===== src/rtl/cursor_action_scheduler.sv =====
// rtl/cursor_action_scheduler.sv - console cursor owner; round-robin arbitration of parser commands and char advances
// Optional feature macro: CURSOR_AUTOWRAP_EN (char advance wraps lines and scrolls at the bottom-right cell)
module cursor_action_scheduler #(
  parameter int CONSOLE_LINES   = 24,
  parameter int CONSOLE_COLUMNS = 80
) (
  input  logic       clk,
  input  logic       rst,
  input  logic       cmd_valid,
  input  logic [2:0] cmd_type,
  input  logic [7:0] pn1,
  input  logic [7:0] pn2,
  output logic       cmd_ready,
  input  logic       chr_valid,
  output logic       chr_ready,
  output logic [7:0] cursor_x,
  output logic [7:0] cursor_y,
  output logic       scroll_req,
  input  logic       scroll_ack,
  output logic       busy
);

  typedef enum logic {IDLE = 1'b0, SCROLL_WAIT = 1'b1} state_e;

  localparam logic [8:0] NUM_X  = 9'(CONSOLE_COLUMNS);
  localparam logic [8:0] NUM_Y  = 9'(CONSOLE_LINES);
  localparam logic [8:0] LAST_X = 9'(CONSOLE_COLUMNS - 1);
  localparam logic [8:0] LAST_Y = 9'(CONSOLE_LINES - 1);

  state_e     state_q, state_d;
  logic       rr_q, rr_d;
  logic [7:0] x_q, x_d, y_q, y_d;
  logic [8:0] p1, p2, x9, y9, sum_x, sum_y, cup_x, cup_y;
  logic       at_last_x;

  // Zero parameters mean 1; 9-bit intermediates keep sums and differences from wrapping.
  assign p1     = (pn1 == 8'd0) ? 9'd1 : {1'b0, pn1};
  assign p2     = (pn2 == 8'd0) ? 9'd1 : {1'b0, pn2};
  assign x9     = {1'b0, x_q};
  assign y9     = {1'b0, y_q};
  assign sum_x  = x9 + p1;
  assign sum_y  = y9 + p1;
  assign cup_y  = (p1 > NUM_Y) ? NUM_Y : p1;
  assign cup_x  = (p2 > NUM_X) ? NUM_X : p2;
  assign at_last_x = (x9 == LAST_X);

  always_comb begin
    state_d   = state_q;
    rr_d      = rr_q;
    x_d       = x_q;
    y_d       = y_q;
    cmd_ready = 1'b0;
    chr_ready = 1'b0;
    case (state_q)
      IDLE: begin
        // rr_q==0 favours the parser on contention; the pointer only moves when both compete.
        if (cmd_valid && chr_valid) begin
          cmd_ready = ~rr_q;
          chr_ready = rr_q;
          rr_d      = ~rr_q;
        end else begin
          cmd_ready = cmd_valid;
          chr_ready = chr_valid;
        end
        if (cmd_ready) begin
          case (cmd_type)
            3'd0: begin
              y_d = 8'(cup_y - 9'd1);
              x_d = 8'(cup_x - 9'd1);
            end
            3'd1: y_d = (p1 >= y9) ? 8'd0 : 8'(y9 - p1);
            3'd2: y_d = (sum_y > LAST_Y) ? LAST_Y[7:0] : sum_y[7:0];
            3'd3: x_d = (sum_x > LAST_X) ? LAST_X[7:0] : sum_x[7:0];
            3'd4: x_d = (p1 >= x9) ? 8'd0 : 8'(x9 - p1);
            default: ;
          endcase
        end else if (chr_ready) begin
          if (!at_last_x) begin
            x_d = x_q + 8'd1;
          end
`ifdef CURSOR_AUTOWRAP_EN
          else if (y9 != LAST_Y) begin
            x_d = 8'd0;
            y_d = y_q + 8'd1;
          end else begin
            x_d     = 8'd0;
            state_d = SCROLL_WAIT;
          end
`endif
        end
      end
      SCROLL_WAIT: begin
        if (scroll_ack) state_d = IDLE;
      end
    endcase
  end

  always_ff @(posedge clk or negedge rst) begin
    if (!rst) begin
      state_q <= IDLE;
      rr_q    <= 1'b0;
      x_q     <= 8'd0;
      y_q     <= 8'd0;
    end else begin
      state_q <= state_d;
      rr_q    <= rr_d;
      x_q     <= x_d;
      y_q     <= y_d;
    end
  end

  assign cursor_x = x_q;
  assign cursor_y = y_q;
  assign busy     = (state_q != IDLE);
`ifdef CURSOR_AUTOWRAP_EN
  assign scroll_req = (state_q == SCROLL_WAIT);
`else
  assign scroll_req = 1'b0;
`endif

endmodule


===== config.mk =====
export PLATFORM = asap7
export DESIGN_NAME = cursor_action_scheduler
export DESIGN_NICKNAME = d
export VERILOG_FILES = /design/src/rtl/cursor_action_scheduler.sv
export SDC_FILE = /design/constraint.sdc
export NUM_CORES = 1
export LEC_CHECK = 0
export BUFFER_PORTS_ARGS = -buffer_cell BUFx4_ASAP7_75t_R
export CAP_MARGIN = 20
export CORE_AREA = 1 1 13.7 10.1
export CORNER = TC
export CTS_BUF_LIST = BUFx16f_ASAP7_75t_R
export DETAILED_ROUTE_END_ITERATION = 12
export DIE_AREA = 0 0 14.7 11.1
export HOLD_SLACK_MARGIN = 12.0
export PLACE_DENSITY = 0.59
export SLEW_MARGIN = 40
export SYNTH_ARGS = -nofsm -noshare
export SYNTH_HDL_FRONTEND = slang
export SYNTH_SLANG_ARGS = --single-unit

===== constraint.sdc =====
# times in ps, capacitances in fF
create_clock -name clk -period 825 [get_ports clk]
set_clock_uncertainty 15 [all_clocks]
set_input_delay 82.5 -clock clk [delete_from_list [all_inputs] [get_ports clk]]
set_output_delay 82.5 -clock clk [all_outputs]
set_load 5 [all_outputs]

## After elaboration in Yosys (flattened, before gate mapping)

Index checks and enable logic that the tools add are counted.

- Register bits after elaboration: 18
- Bits of input ports: 24
- Word-level logic and storage cells: 56

- Muxes and demuxes: 21
- Reduce and logical (&&, ||, !) cells: 9
- $add $sub $neg: 7
- Bitwise operators: 2
- Order comparisons: 6
- Equality and inequality tests: 7

Operators with widths:

| operator | count |
|---|---|
| 8-bit 2-to-1 mux | 11 |
| 8-bit case mux with 3 select lines | 2 |
| 8-bit by 8-bit adder with 9-bit output | 2 |
| 8-bit greater-or-equal comparator | 2 |
| 8-bit zero test | 2 |
| 8-bit by 1-bit subtractor with 8-bit output (second input constant) | 2 |
| 8-bit subtractor | 2 |
| 9-bit by 5-bit > comparator with 1-bit output (second input constant) | 1 |
| 9-bit by 7-bit > comparator with 1-bit output (second input constant) | 1 |
| 8-bit by 1-bit adder with 8-bit output (second input constant) | 1 |
| 8-bit by 7-bit equality test with 1-bit output (second input constant) | 1 |
| 8-bit by 5-bit > comparator with 1-bit output (second input constant) | 1 |
| 8-bit by 7-bit > comparator with 1-bit output (second input constant) | 1 |
| 1-bit 2-to-1 mux | 8 |
| 3-bit by 2-bit equality test with 1-bit output (second input constant) | 2 |
| 4-bit by 1-bit inequality test with 1-bit output (second input constant) | 1 |
| 4-bit AND reduction | 1 |
| 3-bit by 1-bit equality test with 1-bit output (second input constant) | 1 |
| 3-bit equality test (second input constant) | 1 |
| 3-bit zero test | 1 |
| 3-bit AND reduction | 1 |
| 3-bit nonzero test | 1 |
| 2-bit by 1-bit inequality test with 1-bit output (second input constant) | 1 |
| 1-bit inverter | 2 |
| other kinds (3) | 3 |

## Logic depth before layout (Yosys ltp)

Gate-level depths: netlist of the first run.

- Depth after elaboration: 7
- Mapped depth: 16

## Worst setup path before layout of the first run

No wires, ideal clock.

- Path type: input-to-reg
- Start point: in pn1[1]
- End point: reg y_q[1] (netlist: cursor_y[1])
- Stages: 16
- Data required time: 782.1 ps
- Setup slack: 312.9 ps
- Library setup time: 27.9 ps
- Path buffers: 1
- Data arrival time: 469.2 ps
- Cell sequence: BUFx2 -> OR3x1 -> OAI21x1 -> AND2x2 -> FAx1 -> INVx1 -> MAJx2 -> OA21x2 -> OA21x2 -> FAx1 -> INVx1 -> MAJx2 -> NOR2x1 -> AOI221x1 -> AND3x1 -> AOI221x1

- Word-level cells in the longest chain between the ends: 6

RTL lines:

| element | line | RTL |
|---|---|---|
| start, declared | 11 | `input logic [7:0] pn1,` |
| 8-bit zero test | 37 | `assign p1 = (pn1 == 8'd0) ? 9'd1 : {1'b0, pn1};` |
| 8-bit 2-to-1 mux (*) | 37 |  |
| 8-bit by 8-bit adder with 9-bit output / 8-bit by 5-bit > comparator with 1-bit output (equally long branches) | 42, 43 |  |
| 9-bit by 5-bit > comparator with 1-bit output / 8-bit 2-to-1 mux (equally long branches) | 72, 43 |  |
| 8-bit 2-to-1 mux / 8-bit by 1-bit subtractor with 8-bit output (equally long branches) | 72, 68 |  |
| 8-bit case mux with 3 select lines (*) | 66 | `case (cmd_type)` |
| end signal, assigned | 108 | `y_q <= y_d;` |
| end, declared | 32 | `logic [7:0] x_q, x_d, y_q, y_d;` |

Every way passes the cells marked *; elsewhere a longest branch is shown, timed or not.
A chain may end at the register's enable or synchronous reset.

## Final worst setup path of the first run

- Start point: in pn1[3]
- End point: reg y_q[2] (netlist: cursor_y[2])

The elaborated chain is that of the path after synthesis.

==> results of run 1 <==
==> per-stage QoR <==
stage          worst slack (ps)  power [uW]
2_1_floorplan             312.9       260.5
3_3_place_gp              272.9       295.1
3_5_place_dp              262.5       295.3
4_1_cts                   302.0       332.3
5_1_grt                   279.0       345.3
6_report                  293.4       331.8
==> worst min-delay path by stage <==
stage          startpoint     endpoint  slack [ps]  depth (start not counted)
5_1_grt               rst  cursor_y[6]          39                          1
3_3_place_gp         busy         busy          54                          1
3_5_place_dp         busy         busy          54                          1
2_1_floorplan         rst         busy          46                          0
6_report              rst  cursor_y[6]          39                          1
4_1_cts               rst  cursor_y[6]          40                          1
==> flip-flops by register name (all words and copies together) (netlist names) <==
signal / flops
busy: 1
cursor_x: 8
cursor_y: 8
rr_q: 1
==> power groups by stage <==
| stage | logic, uW | registers [uW] | clock network [uW] |
|---|---|---|---|
| after detailed placement | 236 | 59.6 | 0 |
| after global placement | 235 | 59.8 | 0 |
| after global routing | 247 | 60.6 | 37.8 |
| after CTS | 236 | 59.2 | 36.6 |
| final | 236 | 59.2 | 36.3 |
| after floorplan | 216 | 44.2 | 0 |
==> cells in the mapped netlist, drive strengths merged <==
library cell	number	area [um2]
OR2	13	1.137
NAND2	21	1.837
AND4	7	0.7436
AND5	1	0.1166
AO211	1	0.2333
XOR2	16	2.566
MAJ	11	1.443
NAND3	2	0.3208
OA21	23	2.347
AOI22	3	0.4374
OR3	13	1.137
AO32	4	0.4811
NOR2	10	0.8748
BUF	24	1.895
AO221	4	0.5832
AO22	6	0.7873
OAI21	11	1.283
INV	49	2.158
AOI211	5	0.8748
OR5	2	0.2333
OA22	6	0.8748
AND3	15	1.312
OA211	9	1.050
OR4	8	0.8165
AND2	11	0.9623
AO21	37	3.251
AOI221	5	1.021
TIELO	1	0.04374
DFFASRHQN	18	6.823
FA	8	1.633
AOI21	9	1.050
TIEHI	1	0.04374
XNOR2	21	3.412
OA222	1	0.1750
==> layout make-up <==
cell class / instances / area, um2
Clock buffer: 3 / 0.9623
Fill cell: 604 / 62.61
Inverter: 49 / 2.158
Multi-Input combinational cell: 283 / 32.99
Sequential cell: 18 / 6.823
Tap cell: 66 / 1.925
Tie cell: 19 / 0.8311
Timing Repair Buffer: 42 / 4.287
==> routing by layer <==
| layer | global-route usage, % | vias up | wire, um |
|---|---|---|---|
| M7 | 0 | - | 0 |
| M6 | 0 | 0 | 0 |
| M5 | 1.265 | 0 | 23 |
| M4 | 3.500 | 27 | 121 |
| M3 | 13.05 | 246 | 437 |
| M2 | 22.07 | 2066 | 487 |
| M1 | - | 1356 | - |
==> cell families (layout without fill, tap and decap cells) <==
family / count (synthesis) / after routing / share of synthesized area (%)
other: 2 / 19 / 0.1990
AND/OR/NAND/NOR: 103 / 103 / 21.59
XOR/XNOR: 37 / 37 / 13.60
adder cells (fa/ha/maj): 19 / 19 / 6.998
AO/OA/AOI/OAI: 124 / 124 / 32.87
flip-flops: 18 / 18 / 15.52
buffers and inverters: 73 / 94 / 9.221
==> results_dict.tcl, run 1 <==
set metrics [dict create \
    status "finished, final reports clean" \
    yosysWarnings 1 \
    clk_pin_slew_ps 10 \
    start_util_pct 39.04 \
    critPathCapture "cursor_y[2]" \
    leakagePower_uw 0.03706 \
    cts_hold_buf 0 \
    path_max_fanout 17 \
    dr_total_vias 3695 \
    final_common_cell "INVx1" \
    cp-startpoint "pn1[3]" \
    fmax_mhz 1881 \
    synth_area_per_cell_um2 0.1169 \
    critPathBufInv 3 \
    crit_required_ps 836 \
    fin_crit_sh_pct 64.44 \
    share_comb_of_total_power_pct 71.2 \
    die_area_um2 163.2 \
    maxSlewHeadroom_pct 63.86 \
    cts_buffer_depth 2 \
    cts_setup_buffers 0 \
    clock_power_share_pct 10.9 \
    portBuffers 42 \
    r2r_start "cursor_y[0]" \
    num_rows 33 \
    synth-seq-area-share_pct 15.52 \
    crit_arrival_ps 543 \
    htreeDepth 1 \
    firstDrtPassIters 4 \
    grt_start_max_net_pins 19 \
    ctsResizeCount 0 \
    die_y_um 11.10 \
    hpwl_um 860 \
    placedCellCount 477 \
    period_minus_slack_ps 531.6 \
    path_depth 16 \
    crit_path_end_kind "flop" \
    mostFrequentLayoutCells "48 x INVx1, 42 x BUFx4, 36 x AO21x1" \
    rsz0062_at_grt "no" \
    crit_path_start_kind "input pin" \
    worst_pin_slew_ps 115.6 \
    fin_util_pct 44.39 \
    vias_per_cell 7.698 \
    drive_above_1_share_pct 38.41 \
    power_density_nw_per_um2 6640 \
    cp_slowest_cell "OR4x1" \
    die_w_um 14.70 \
    wl_per_cell_um 2.227 \
    drt_iter0_drc 122 \
    cts_sinks 18 \
    regToRegSetupSlack_ps 360 \
    cpPeakStageDelay_ps 53 \
    slew_violations 0 \
    grt-ovfl-total 0 \
    setup-violations-final 0 \
    gp_congestion 0.5695 \
    post-route-drc-count 0 \
    fin_nets 448 \
    core_region_area_um2 112.6 \
    tritoncts "done" \
    insertion_delay_ps 38 \
    synthDistinctLibCells 42 \
    final-instance-count-excl-fill 480 \
    grt_pass1_wl_mm 1.691 \
    root_buffer "BUFx16f" \
    p_sw_uw 152.0 \
    drv_cap 0 \
    drtAntennaViolNets 0 \
    synth_cells 376 \
    ios 44 \
    grt_pass1_vias 3320 \
    numCtsBuffers 3 \
    grtUsageTotal_pct 8.106 \
    ff2ff_path_depth 13 \
    netSwitchingFraction_pct 45.79 \
    rr_endpoint "cursor_y[1]" \
    synth_area_um2 43.96 \
    peakVddDrop_uv 1735 \
    synth_seq_cells 18 \
    p_seq_share_pct 17.9 \
    path_delay_family "simple AND/OR/NAND/NOR gates" \
    whs_ps 39.20 \
    internal_power_uw 179.9 \
    antennaDiodeCount 0 \
    postLayoutCellArea_um2 49.98 \
    final_hold_viol_count 0 \
    dpl-instance-area_um2 49.02 \
    area_delta_synth_final_pct 13.70 \
    worstHoldPathType "in2async" \
    worstPathCellList "BUFx4 > OR4x1 > OAI21x1 > AND2x2 > FAx1 > INVx1 > MAJx2 > OA21x2 > OA21x2 > FAx1 > INVx1 > MAJx2 > NOR2x1 > AOI221x1 > AND3x1 > AOI221x1" \
    totalWireLength_mm 1.069 \
    path_class "in2reg" \
    fin_setup_tns_ps 0 \
]
Note: power is estimated with default switching activity, not from simulation.
==> run 2, diff against run 1 <==
--- a/config.mk
+++ b/config.mk
@@ -13,7 +13,7 @@
 export DETAILED_ROUTE_END_ITERATION = 12
 export DIE_AREA = 0 0 14.7 11.1
 export HOLD_SLACK_MARGIN = 12.0
-export PLACE_DENSITY = 0.59
+export PLACE_DENSITY = 0.61
 export SLEW_MARGIN = 40
 export SYNTH_ARGS = -nofsm -noshare
 export SYNTH_HDL_FRONTEND = slang
==> constraint.sdc (replaced) <==
# times in ps, capacitances in fF
create_clock -name clk -period 454 [get_ports clk]
set_clock_uncertainty 15 [all_clocks]
set_input_delay 45.4 -clock clk [delete_from_list [all_inputs] [get_ports clk]]
set_output_delay 45.4 -clock clk [all_outputs]
set_load 5 [all_outputs]
==> run 2 against run 1 <==
Net effect: critical path depth stayed put; non-clock buffer count increased by 29; core utilization rose by 2.3 points; highest routed layer unchanged.
==> results_dict.tcl, run 2 (synthesis gave the netlist of run 1 again) <==
set metrics [dict create \
    fin_crit_sh_pct 94.60 \
    netSwitchingFraction_pct 44.98 \
    crit_path_start_kind "input pin" \
    post-route-drc-count 0 \
    maxSlewHeadroom_pct 63.71 \
    num_rows 33 \
    wl_m3_um 449 \
    p_seq_share_pct 16.0 \
    numCtsBuffers 3 \
    drive_above_1_share_pct 42.79 \
    leakagePower_uw 0.04064 \
    worst_pin_slew_ps 116.1 \
    grt-ovfl-total 0 \
    cts_sinks 18 \
    core_region_area_um2 112.6 \
    drv_cap 0 \
    wl_m2_um 485 \
    firstDrtPassIters 4 \
    setup-violations-final 0 \
    final_hold_viol_count 0 \
    wl_m4_um 148 \
    fin_nets 477 \
    area_delta_synth_final_pct 19.67 \
    cts_hold_buf 2 \
    antennaDiodeCount 0 \
    peakVddDrop_uv 3354 \
    worst_slack_ps 24.53 \
    drtAntennaViolNets 0 \
    grtUsageTotal_pct 8.459 \
    gp_congestion 0.5851 \
    die_area_um2 163.2 \
    whs_ps 18.00 \
    clock_power_share_pct 10.8 \
    crit_required_ps 469 \
    start_util_pct 39.04 \
    p_sw_uw 283.5 \
    mostFrequentLayoutCells "48 x INVx1, 42 x BUFx4, 36 x AO21x1" \
    fmax_mhz 2328 \
    power_density_nw_per_um2 11980 \
    crit_arrival_ps 444 \
    period_minus_slack_ps 429.5 \
    final_common_cell "INVx1" \
    hpwl_um 897 \
    wl_per_cell_um 2.178 \
    grt_start_max_net_pins 19 \
    tritoncts "done" \
    htreeDepth 1 \
    dr_total_vias 3845 \
    vias_per_cell 7.539 \
    status "finished, final reports clean" \
    crit_path_end_kind "flop" \
    path_class "in2reg" \
    rsz0062_at_grt "no" \
    internal_power_uw 346.8 \
    grt_pass1_vias 3432 \
    drt_iter0_drc 103 \
    root_buffer "BUFx16f" \
    path_max_fanout 5 \
    die_y_um 11.10 \
    portBuffers 42 \
    fin_setup_tns_ps 0 \
    worstHoldPathType "in2async" \
    totalWireLength_mm 1.111 \
    clk_pin_slew_ps 10 \
    cts_buffer_depth 2 \
    share_comb_of_total_power_pct 73.2 \
    ctsResizeCount 0 \
    insertion_delay_ps 37 \
    fillers 637 \
    ios 44 \
    grt_pass1_wl_mm 1.751 \
    die_w_um 14.70 \
    dp_slack_ps -13.46 \
    slew_violations 0 \
    cts_setup_buffers 0 \
]
## run 2: changes by cell type in the layout (fill, tap and decap cells not counted)
cell	change
BUFx3	+27
BUFx2	+2
INVx2	+1
NOR2x1	-1
NOR2x2	+1
## run 2: routing by layer
| metal | GRT usage (%) | share of wire, % | up-vias |
|---|---|---|---|
| M1 | - | - | 1413 |
| M2 | 23.71 | 44 | 2143 |
| M3 | 13.87 | 40 | 258 |
| M4 | 2.539 | 13 | 31 |
| M5 | 1.369 | 2.5 | 0 |
| M6 | 0 | 0 | 0 |
| M7 | 0 | 0 | - |
## run 2: worst paths after layout
| kind | slack, ps | from | to | cells after the start |
|---|---|---|---|---|
| max reg2reg | 40 | cursor_y[0] | cursor_y[2] | 13 |
| min | 18 | rst | cursor_y[5] | 2 |
| min in group clk | 23 | scroll_ack | busy | 3 |
| min reg2reg | 54 | cursor_y[4] | cursor_y[4] | 1 |
| max | 25 | pn1[6] | cursor_y[0] | 16 |
| max in group asynchronous | 392 | rst | cursor_x[3] | 2 |
## run 2: worst max-delay path, cell delays in order
cell and delay [ps]:
BUFx4 23, OR4x1 46, OAI21x1 28, AND2x2 28, FAx1 17, INVx1 17, MAJx2 27, OA21x2 22
OA21x2 23, FAx1 17, INVx1 21, MAJx2 36, OAI21x1 12, AO21x1 23, AO221x1 27, OA222x2 30
## run 2: per-stage QoR
step | utilization, % | std cells | total power [uW] | area [um2]
6_report | 46.72 | 510 | 630.3 | 52.60
5_1_grt | 46.72 | 510 | 655.0 | 52.60
3_5_place_dp | 45.69 | 504 | 560.1 | 51.44
4_1_cts | 46.72 | 510 | 630.4 | 52.60
3_3_place_gp | 45.69 | 504 | 558.1 | 51.44
2_1_floorplan | - | 393 | 475.2 | 45.27
## run 2: layout make-up
| class | count | area, um2 | share of cell area, % |
|---|---|---|---|
| Multi-Input combinational cell | 283 | 33.05 | 62.83 |
| Sequential cell | 18 | 6.823 | 12.97 |
| Timing Repair Buffer | 71 | 6.794 | 12.92 |
| Inverter | 49 | 2.158 | 4.102 |
| Tap cell | 66 | 1.925 | 3.659 |
| Clock buffer | 3 | 0.9623 | 1.829 |
| Tie cell | 19 | 0.8311 | 1.580 |
| Clock inverter | 1 | 0.05832 | 0.1109 |
## run 2: power by group through the flow
stage          registers (uW)  clock network (uW)  logic (uW)
6_report                  101                68.3         461
5_1_grt                   103                70.9         481
4_1_cts                   101                69.4         460
3_5_place_dp              101                   0         459
3_3_place_gp              101                   0         457
2_1_floorplan            80.3                   0         395
==> run 3, diff against run 2 <==
--- a/config.mk
+++ b/config.mk
@@ -7,13 +7,13 @@
 export LEC_CHECK = 0
 export BUFFER_PORTS_ARGS = -buffer_cell BUFx4_ASAP7_75t_R
 export CAP_MARGIN = 20
-export CORE_AREA = 1 1 13.7 10.1
+export CORE_AREA = 1 1 10 13.8
 export CORNER = TC
 export CTS_BUF_LIST = BUFx16f_ASAP7_75t_R
 export DETAILED_ROUTE_END_ITERATION = 12
-export DIE_AREA = 0 0 14.7 11.1
+export DIE_AREA = 0 0 11 14.8
 export HOLD_SLACK_MARGIN = 12.0
-export PLACE_DENSITY = 0.61
+export PLACE_DENSITY = 0.6
 export SLEW_MARGIN = 40
 export SYNTH_ARGS = -nofsm -noshare
 export SYNTH_HDL_FRONTEND = slang
==> run 3 against run 2 <==
Net effect: clock-buffer cell count is the same; maximum frequency is 0.48% higher; critical endpoint unchanged; final area rose by 1.7%; via count fell by 5.7%; highest routed layer unchanged; power is 0.70% higher; critical path type unchanged; global-route usage increased by 0.17 points.
==> results_dict.tcl, run 3 (synthesis gave the netlist of run 1 again) <==
set metrics [dict create \
    status "finished, final reports clean" \
    power_density_nw_per_um2 11860 \
    rsz0062_at_grt "no" \
    final_hold_viol_count 0 \
    r2r_start "cursor_y[0]" \
    hpwl_um 920.7 \
    path_max_fanout 4 \
    period_minus_slack_ps 427.4 \
    numCtsBuffers 3 \
    final_common_cell "INVx1" \
    grt_pass1_vias 3589 \
    fin_nets 478 \
    ff2ff_path_depth 13 \
    peakVddDrop_uv 2420 \
    gp_congestion 0.5943 \
    drive_above_1_share_pct 42.92 \
    drv_cap 0 \
    vias_per_cell 6.724 \
    die_y_um 14.80 \
    final-instance-count-excl-fill 539 \
    rr_endpoint "cursor_y[0]" \
    worst_pin_slew_ps 116.3 \
    area_delta_synth_final_pct 21.72 \
    num_rows 47 \
    crit_path_end_kind "flop" \
    cp-startpoint "pn1[6]" \
    placedCellCount 533 \
    dr_total_vias 3624 \
    tritoncts "done" \
    die_area_um2 162.8 \
    portBuffers 42 \
    cp_slowest_cell "OR4x1" \
    wl_per_cell_um 2.076 \
    grtUsageTotal_pct 8.626 \
    crit_arrival_ps 443 \
    totalWireLength_mm 1.119 \
    regToRegSetupSlack_ps 41 \
    core_region_area_um2 113.8 \
    worstHoldPathType "in2async" \
    worstPathCellList "BUFx4 > OR4x1 > OAI21x1 > AND2x2 > FAx1 > INVx1 > MAJx2 > OA21x2 > OA21x2 > FAx1 > INVx1 > MAJx2 > OAI21x1 > AO21x1 > AO221x1 > OA222x2" \
    fmax_mhz 2340 \
    maxSlewHeadroom_pct 63.67 \
    grt-ovfl-total 0 \
    setup-violations-final 0 \
    grt_pass1_wl_mm 1.769 \
    insertion_delay_ps 37 \
    grt_start_max_net_pins 19 \
    drt_iter0_drc 116 \
    crit_required_ps 469 \
    fin_crit_sh_pct 94.15 \
    clk_pin_slew_ps 11 \
    htreeDepth 1 \
    drtAntennaViolNets 0 \
    antennaDiodeCount 0 \
    post-route-drc-count 0 \
    slew_violations 0 \
    cpPeakStageDelay_ps 46 \
    leakagePower_uw 0.04075 \
    start_util_pct 38.64 \
    mostFrequentLayoutCells "48 x INVx1, 42 x BUFx4, 36 x AO21x1" \
    cts_buffer_depth 2 \
    crit_path_start_kind "input pin" \
    firstDrtPassIters 3 \
    cts_sinks 18 \
    path_class "in2reg" \
    p_total_uw 634.7 \
    root_buffer "BUFx16f" \
    cts_setup_buffers 0 \
    ios 44 \
    die_w_um 11 \
]
## run 3: how the worst max path moves through the flow
stage | end | slack (ps) | cells past startpoint
after detailed placement | cursor_y[0] | -13 | 16
after CTS | cursor_y[0] | 26 | 16
final | cursor_y[0] | 27 | 16
after global routing | cursor_y[1] | 11 | 16
after global placement | cursor_y[4] | -12 | 16
after floorplan | cursor_y[0] | -4 | 16
## run 3: cell type report
class	count	area, um2
clock buffer	3	0.9623
fill	660	60.24
tap	94	2.741
multi-input combinational	283	33.05
tie	19	0.8311
timing repair buffer	72	6.882
sequential	18	6.823
inverter	49	2.158
clock inverter	1	0.05832
## run 3: power breakdown
group / switching, uW / internal [uW] / leakage (uW)
Sequential: 30.3 / 66.4 / 0.00318
Combinational: 233 / 236 / 0.0360
Clock: 22.7 / 46.3 / 0.00159
Total: 286 / 348 / 0.0407
## run 3: critical path, delay by kind of cell
| family | cells | cell delay [ps] |
|---|---|---|
| AOI/OAI and AO/OA | 7 | 163 |
| adders and majority gates | 4 | 99 |
| and+or+nand+nor | 2 | 73 |
| buffers and inverters | 3 | 60 |
## run 3: repair_timing
action	in CTS	in global routing
resized for setup	0	0
endpoints found under the setup margin	0	0
hold buffers	2	0
endpoints found under the hold margin	19	0
## run 3: routing by layer
metal	wire, um	track usage (%)	vias to the layer above
M2	373	15.88	2024
M7	0	0	-
M1	-	-	1415
M4	44	0.9100	29
M3	667	21.67	156
M6	0	0	0
M5	34	2.476	0
## run 3: stage by stage
step | setup WS [ps] | cell area (um2) | setup TNS, ps | util [%] | hold slack, ps
after floorplan | -4.441 | 45.27 | -13.19 | - | 9.237
after global placement | -11.79 | 52.34 | -56.98 | 46.01 | 41.53
after detailed placement | -13.17 | 52.34 | -79.77 | 46.01 | 41.26
after CTS | 25.62 | 53.51 | 0 | 47.04 | 17.06
after global routing | 10.82 | 53.51 | 0 | 47.04 | 17.99
final | 26.57 | 53.51 | 0 | 47.04 | 16.62
